File: config.mk
export PLATFORM = asap7
export DESIGN_NAME = regfile_wr_decode_64x32
export DESIGN_NICKNAME = d
export VERILOG_FILES = /design/src/rtl/regfile_wr_decode_64x32.sv
export SDC_FILE = /design/constraint.sdc
export NUM_CORES = 2
export LEC_CHECK = 0
export ABC_CLOCK_PERIOD_IN_PS = 380
export BUFFER_PORTS_ARGS = -buffer_cell BUFx4_ASAP7_75t_R
export CELL_PAD_IN_SITES_DETAIL_PLACEMENT = 0
export CELL_PAD_IN_SITES_GLOBAL_PLACEMENT = 1
export CORE_ASPECT_RATIO = 0.75
export CORE_UTILIZATION = 35
export CORNER = BC
export DETAILED_ROUTE_END_ITERATION = 10
export GPL_TIMING_DRIVEN = 0
export PLACE_DENSITY_LB_ADDON = 0.1
export SLEW_MARGIN = 25
export SYNTH_ARGS = -nofsm -noshare
export SYNTH_HDL_FRONTEND = slang
export SYNTH_SLANG_ARGS = --single-unit
export TNS_END_PERCENT = 100
File: constraint.sdc
# times in ps, capacitances in fF
create_clock -name clk -period 380 [get_ports clk]
set_input_delay 57 -clock clk [delete_from_list [all_inputs] [get_ports clk]]
set_output_delay 57 -clock clk [all_outputs]
set_load 0.5 [all_outputs]
File: src/rtl/regfile_wr_decode_64x32.sv
// 32 x 64-bit ARM register file: one-hot write decode, two combinational read ports
// built from 4:1 mux trees, write-through bypass, and X31 (XZR) hardwired to zero.
module regfile_wr_decode_64x32 #(
    parameter int DATA_WIDTH = 64,
    parameter int NUM_REGS   = 32,
    parameter int ZERO_REG   = 31
) (
    input  logic                  clk,
    input  logic                  rst_n,
    input  logic                  RegWrite,
    input  logic [4:0]            WriteRegister,
    input  logic [DATA_WIDTH-1:0] WriteData,
    input  logic [4:0]            ReadRegister1,
    input  logic [4:0]            ReadRegister2,
    output logic [DATA_WIDTH-1:0] ReadData1,
    output logic [DATA_WIDTH-1:0] ReadData2
);

    logic [NUM_REGS-1:0]   wr_en;
    logic [DATA_WIDTH-1:0] rd_vec [NUM_REGS];
    logic                  byp1;
    logic                  byp2;
    logic [DATA_WIDTH-1:0] sel1;
    logic [DATA_WIDTH-1:0] sel2;

    // NOTE: every variable driven in always_comb gets a value on every path, so no latch is inferred.
    always_comb begin
        wr_en = '0;
        for (int i = 0; i < NUM_REGS; i++) begin
            wr_en[i] = RegWrite && (WriteRegister == 5'(i)) && (i != ZERO_REG);
        end
    end

    for (genvar i = 0; i < NUM_REGS; i++) begin : g_reg
        if (i == ZERO_REG) begin : g_zero
            assign rd_vec[i] = '0;
        end else begin : g_store
            logic [DATA_WIDTH-1:0] reg_q;
            logic [DATA_WIDTH-1:0] reg_d;

            always_comb reg_d = wr_en[i] ? WriteData : reg_q;

            // NOTE: the register file is architectural state, so every entry is reset;
            // non-blocking assignment keeps all flops updating from pre-edge values.
            always_ff @(posedge clk or negedge rst_n) begin
                if (!rst_n) reg_q <= '0;
                else        reg_q <= reg_d;
            end

            assign rd_vec[i] = reg_q;
        end
    end

    function automatic logic [DATA_WIDTH-1:0] mux4(
        input logic [DATA_WIDTH-1:0] d0,
        input logic [DATA_WIDTH-1:0] d1,
        input logic [DATA_WIDTH-1:0] d2,
        input logic [DATA_WIDTH-1:0] d3,
        input logic [1:0]            s
    );
        case (s)
            2'd0:    return d0;
            2'd1:    return d1;
            2'd2:    return d2;
            default: return d3;
        endcase
    endfunction

    // 32:1 select: eight 4:1 muxes on addr[1:0], two 4:1 on addr[3:2], then 2:1 on addr[4].
    function automatic logic [DATA_WIDTH-1:0] read_tree(
        input logic [4:0]            addr,
        input logic [DATA_WIDTH-1:0] r [NUM_REGS]
    );
        logic [DATA_WIDTH-1:0] l1 [8];
        logic [DATA_WIDTH-1:0] l2 [2];
        for (int g = 0; g < 8; g++) begin
            l1[g] = mux4(r[4*g], r[4*g+1], r[4*g+2], r[4*g+3], addr[1:0]);
        end
        for (int h = 0; h < 2; h++) begin
            l2[h] = mux4(l1[4*h], l1[4*h+1], l1[4*h+2], l1[4*h+3], addr[3:2]);
        end
        return addr[4] ? l2[1] : l2[0];
    endfunction

    always_comb begin
        sel1 = read_tree(ReadRegister1, rd_vec);
        sel2 = read_tree(ReadRegister2, rd_vec);
        byp1 = RegWrite && (WriteRegister == ReadRegister1) && (WriteRegister != 5'(ZERO_REG));
        byp2 = RegWrite && (WriteRegister == ReadRegister2) && (WriteRegister != 5'(ZERO_REG));
    end

    // Reset forces both ports to zero, which also suppresses bypass while rst_n is low.
    assign ReadData1 = !rst_n ? '0 : (byp1 ? WriteData : sel1);
    assign ReadData2 = !rst_n ? '0 : (byp2 ? WriteData : sel2);

endmodule

Word level (Yosys, flattened, before mapping)
Cells that the tools add are included.

Memories kept: 0. ROM bits: 0. Logic and storage cells: 138. Memory bits (writable): 0. Bits in latches: 0. Register bits: 1984.

Shift operators: 0. Reductions and logical operators: 40. Divide/modulo/power cells: 0. Add/sub/neg operators: 0. Order comparisons: 0. Equal/unequal tests: 41. Bitwise logic cells: 0. Multipliers: 0. Multiplexer cells: 26.

Operators with widths (count): $pmux W64 S3 (20); $mux W64 (6); $eq A5 B5 Y1 const B (15); $eq A5 B4 Y1 const B (8); $logic_and A1 B1 Y1 (35); $eq A5 B3 Y1 const B (4); $eq A5 B2 Y1 const B (2); $eq A5 B5 Y1 (2); $eq A2 B1 Y1 const B (4); $eq A2 B2 Y1 const B (4); $logic_not A2 Y1 (4); $eq A5 B1 Y1 const B (1); $logic_not A5 Y1 (1); $ne A5 B5 Y1 const B (1).

Longest topological paths before layout
Word-level depth: 6. Gate-level depth with buffers: 10. Depth with buffers taken out: 6.

Worst setup path after synthesis
No wires, ideal clock.

Path type: input to output. Start: input ReadRegister2[1]. End: output ReadData2[58]. Stages on the path: 10. Buffers on the path: 5. Arrival: 230.5 ps. Path slack: 92.5 ps. Cell sequence: BUFx3 > BUFx6f > BUFx6f > BUFx6f > BUFx3 > NAND2x1 > OA211x2 > OR4x1 > OA21x2 > OA21x2.

Cells in the longest elaborated chain, start to end: 6. Elaborated cells on any way between the ends: 19.

RTL lines: start: declaration (line 14) `input logic [4:0] ReadRegister2,`; $eq A2 B2 Y1 (tied with other cells) (line 61) `case (s)`; $pmux W64 S3 (2 in a row) (line 61); $mux W64 (line 82) `return addr[4] ? l2[1] : l2[0];`; $mux W64 (*) (2 in a row) (line 94) `assign ReadData2 = !rst_n ? '0 : (byp2 ? WriteData : sel2);`; end: declaration (line 16) `output logic [DATA_WIDTH-1:0] ReadData2`.

Mark *: on every way between the ends. The rest lies on a longest branch, timed or not.

==> metrics <==
Largest Register=g.g_store.reg_q; total gr overflow=0; sequential share of the synthesized area=0.413; post-route cell area=2120 um2; endpoints failing hold=0; Syn-to-layout area delta=16.3%; WP data arrival=552 ps; largest net degree at the start of global routing=approximately 110; layout cell share with drive strength beyond 1=0.320; RSZ-0062 raised after global routing=true; Clock Skews=0 ps; initial core utilization=0.351; number of global-route vias before repair=approximately 130k; Ys Warns=1; Post-DRT Antenna Nets=0; Placed Area=1960 um2; post-synth top area share=0.413; PwrDens=roughly 14000 nW/um2; post-DR vias/cell=between 9 and 10; final core occ=0.408; clk sinks=between 1500 and 2000; CP required=just over 500 ps; Hold Crit Class=input pin to asynchronous set/reset pin; clock period minus worst slack=roughly 420 ps; Die ar.=around 5500 um2; Post-Synthesis Cell Area=roughly 1800 um2; Iter 0 DRT Violations=between 4000 and 5000; leading area contributor after synthesis=DFFASRHQNx1; Post-Place Cells=about 17000; Ant. Diodes=0; CTS HTree Levels=3; worst hold slack=about 14 ps; CTS tree=done; Cell variety after synth=30; Rel. slew slack=-0.0618; total power draw=29.1 mW; final setup slack of the worst path=-43.9 ps; failing checks=slew limit, setup timing; max FFs per register=a little under 2000; top flop regs=g.g_store.reg_q (1984); global-route wire length before repair=117 mm; worst-case vdd ir drop=0.00626 V; syn_area_per_cell=around 0.13 um2; Tot GR Track Use=0.193; Routed Wire Length=~93 mm; startpoint types=input pin; Port-buffer cells=a little over 200; Die Y=around 64 um; Leak Pwr=approximately 1100 nW; # nets final=around 17000; Synth Register Bits=a little under 2000; WS Path Type=input pin to asynchronous set/reset pin; fin crit share=1.12; Ports=210; via count=170000; final setup vio count=296; Avg WL per Cell=~5.2 um; Worst-Skew Late Latency=approximately 110 ps; Clock Tree Root=BUFx16f; crit end category=asynchronous set/reset pin; worst-margin pin slew=about 340 ps; Core Area=between 5000 and 6000 um2; largest cells by area after synthesis=DFFASRHQNx1 (41%), OA211x2 (11%), AO21x1 (10%); CTS Buf Count=between 100 and 150; Die W=roughly 85 um; Final Wtd Congestion=around 0.65; CTS max path bufs=4; Critical Path Fanout Max=between 90 and 100; hpwl dp=between 60 and 70 mm; f_max=2.36 GHz; DRC=0; max_cap viols=0; non-filler cells, final=approximately 18000; Post-Syn Instances=14000; clk slew on worst S/H paths=about 20 ps; First-pass DRT Iterations=5; status=finished with violations; Pins Over Slew Limit=20; Core Rows=between 200 and 250
## placed cells by master, fill, tap and decap left out, types with 3 or more instances in the layout
cell type	netlist	routed
AND2x2	32	30
AND3x1	22	16
AND3x4	0	5
AND4x1	3	3
AND5x1	3	3
AO21x1	2125	2125
AO221x1	128	118
AO221x2	0	10
BUFx10	0	3
BUFx12	0	23
BUFx12f	1	100
BUFx16f	0	39
BUFx2	1258	1427
BUFx24	0	110
BUFx3	159	426
BUFx4	0	85
BUFx4f	17	104
BUFx5	0	3
BUFx6f	6	190
BUFx8	0	34
DFFASRHQNx1	1984	1984
INVx1	971	968
INVx3	0	11
INVx4	0	16
INVx5	0	15
NAND2x1	1785	1784
NAND2x2	2	3
NOR2x1	2121	2121
OA211x2	1786	1786
OA21x2	1024	1024
OAI21x1	125	125
OAI22x1	4	4
OR3x1	125	123
OR4x1	256	256
TIEHIx1	1	1984
XOR2x2	5	5
## repair_timing
action	4_1_cts	5_1_grt
endpoints found under the setup margin	128	324
setup buffers	237	47
hold endpoints to repair	2341	1
gates cloned	36	17
hold buffers	386	1
pin swaps	431	124
## path summary, 6_finish.rpt
| check | end | cells after the start | slack, ps | startpoint |
|---|---|---|---|---|
| hold reg to reg | g_reg[25].g_store.reg_q[60] | 2 | 53 | g_reg[25].g_store.reg_q[60] |
| max in group clk | ReadData2[59] | 12 | -28 | ReadRegister2[0] |
| setup reg to reg | g_reg[23].g_store.reg_q[57] | 4 | 264 | g_reg[23].g_store.reg_q[57] |
| hold / removal | g_reg[8].g_store.reg_q[51] | 4 | 14 | rst_n |
| min in group clk | g_reg[23].g_store.reg_q[62] | 6 | 24 | WriteData[62] |
| setup / recovery | g_reg[26].g_store.reg_q[1] | 12 | -44 | rst_n |
## synth_stat cells
cell type and n:
OA211x2 1786, AND2x2 32, BUFx3 159, INVx2 3, AND3x1 22, NAND3x2 1
BUFx4f 17, NAND2x2 2, OA21x2 1024, NOR3x1 1, OAI21x1 125, AO221x1 128
OR4x1 256, OR5x1 1, NOR2x1 2121, NAND2x1 1785, BUFx6f 6, TIEHIx1 1
INVx1 971, XNOR2x2 1, AO21x1 2125, XOR2x2 5, AND4x1 3, OAI22x1 4
BUFx12f 1, OR3x1 125, DFFASRHQNx1 1984, AOI22x1 2, BUFx2 1258, AND5x1 3
## stage by stage
step / setup WS (ps) / setup TNS, ps
after floorplan: 92.5 / 0
after global placement: -2760 / -3037660
after detailed placement: -290 / -34197
after CTS: -20.4 / -1009
after global routing: -18.1 / -963
final: -43.9 / -5886
## power breakdown
group | switching [mW] | total, mW | leakage, nW | internal [mW]
Combinational | 4.35 | 9.42 | 823 | 5.06
Sequential | 2.06 | 11.9 | 240 | 9.83
Clock | 3.24 | 7.79 | 61.5 | 4.56
## logic make-up (layout without fill, tap and decap cells)
family          Yosys count  in the layout  share of synthesized area
flops                  1984           1984                      0.413
xor+xnor                  6              6                   0.000528
compound gates         5194           5194                      0.292
simple gates           4352           4352                      0.211
buf+inv                2415           3564                     0.0831
other cells               1           1984                  0.0000240
## worst max-delay path, cell delays in order
cell and delay, ps:
BUFx16f 13, BUFx16f 14, BUFx3 18, BUFx2 22, BUFx6f 19, BUFx16f 19
BUFx16f 18, BUFx24 45, BUFx24 23, BUFx16f 35, BUFx3 22, BUFx16f 21
## per-layer routing
metal	global-route usage	wire length (um)	vias up
M7	0.00106	63	-
M6	0.00653	366	12
M5	0.0432	3390	107
M4	0.121	16500	1499
M3	0.336	38900	17200
M2	0.455	34300	99900
M1	-	-	51500
## cell type report
cell class	count	area [um2]
tie	1984	86.8
clock buffer	156	56.6
timing repair buffer	958	105
sequential	1984	752
clock inverter	46	5.42
buffer	1430	127
tap	811	23.6
inverter	974	42.9
fill	27800	3070
multi-input combinational	9552	920
Power figures use the tool's default switching activity.
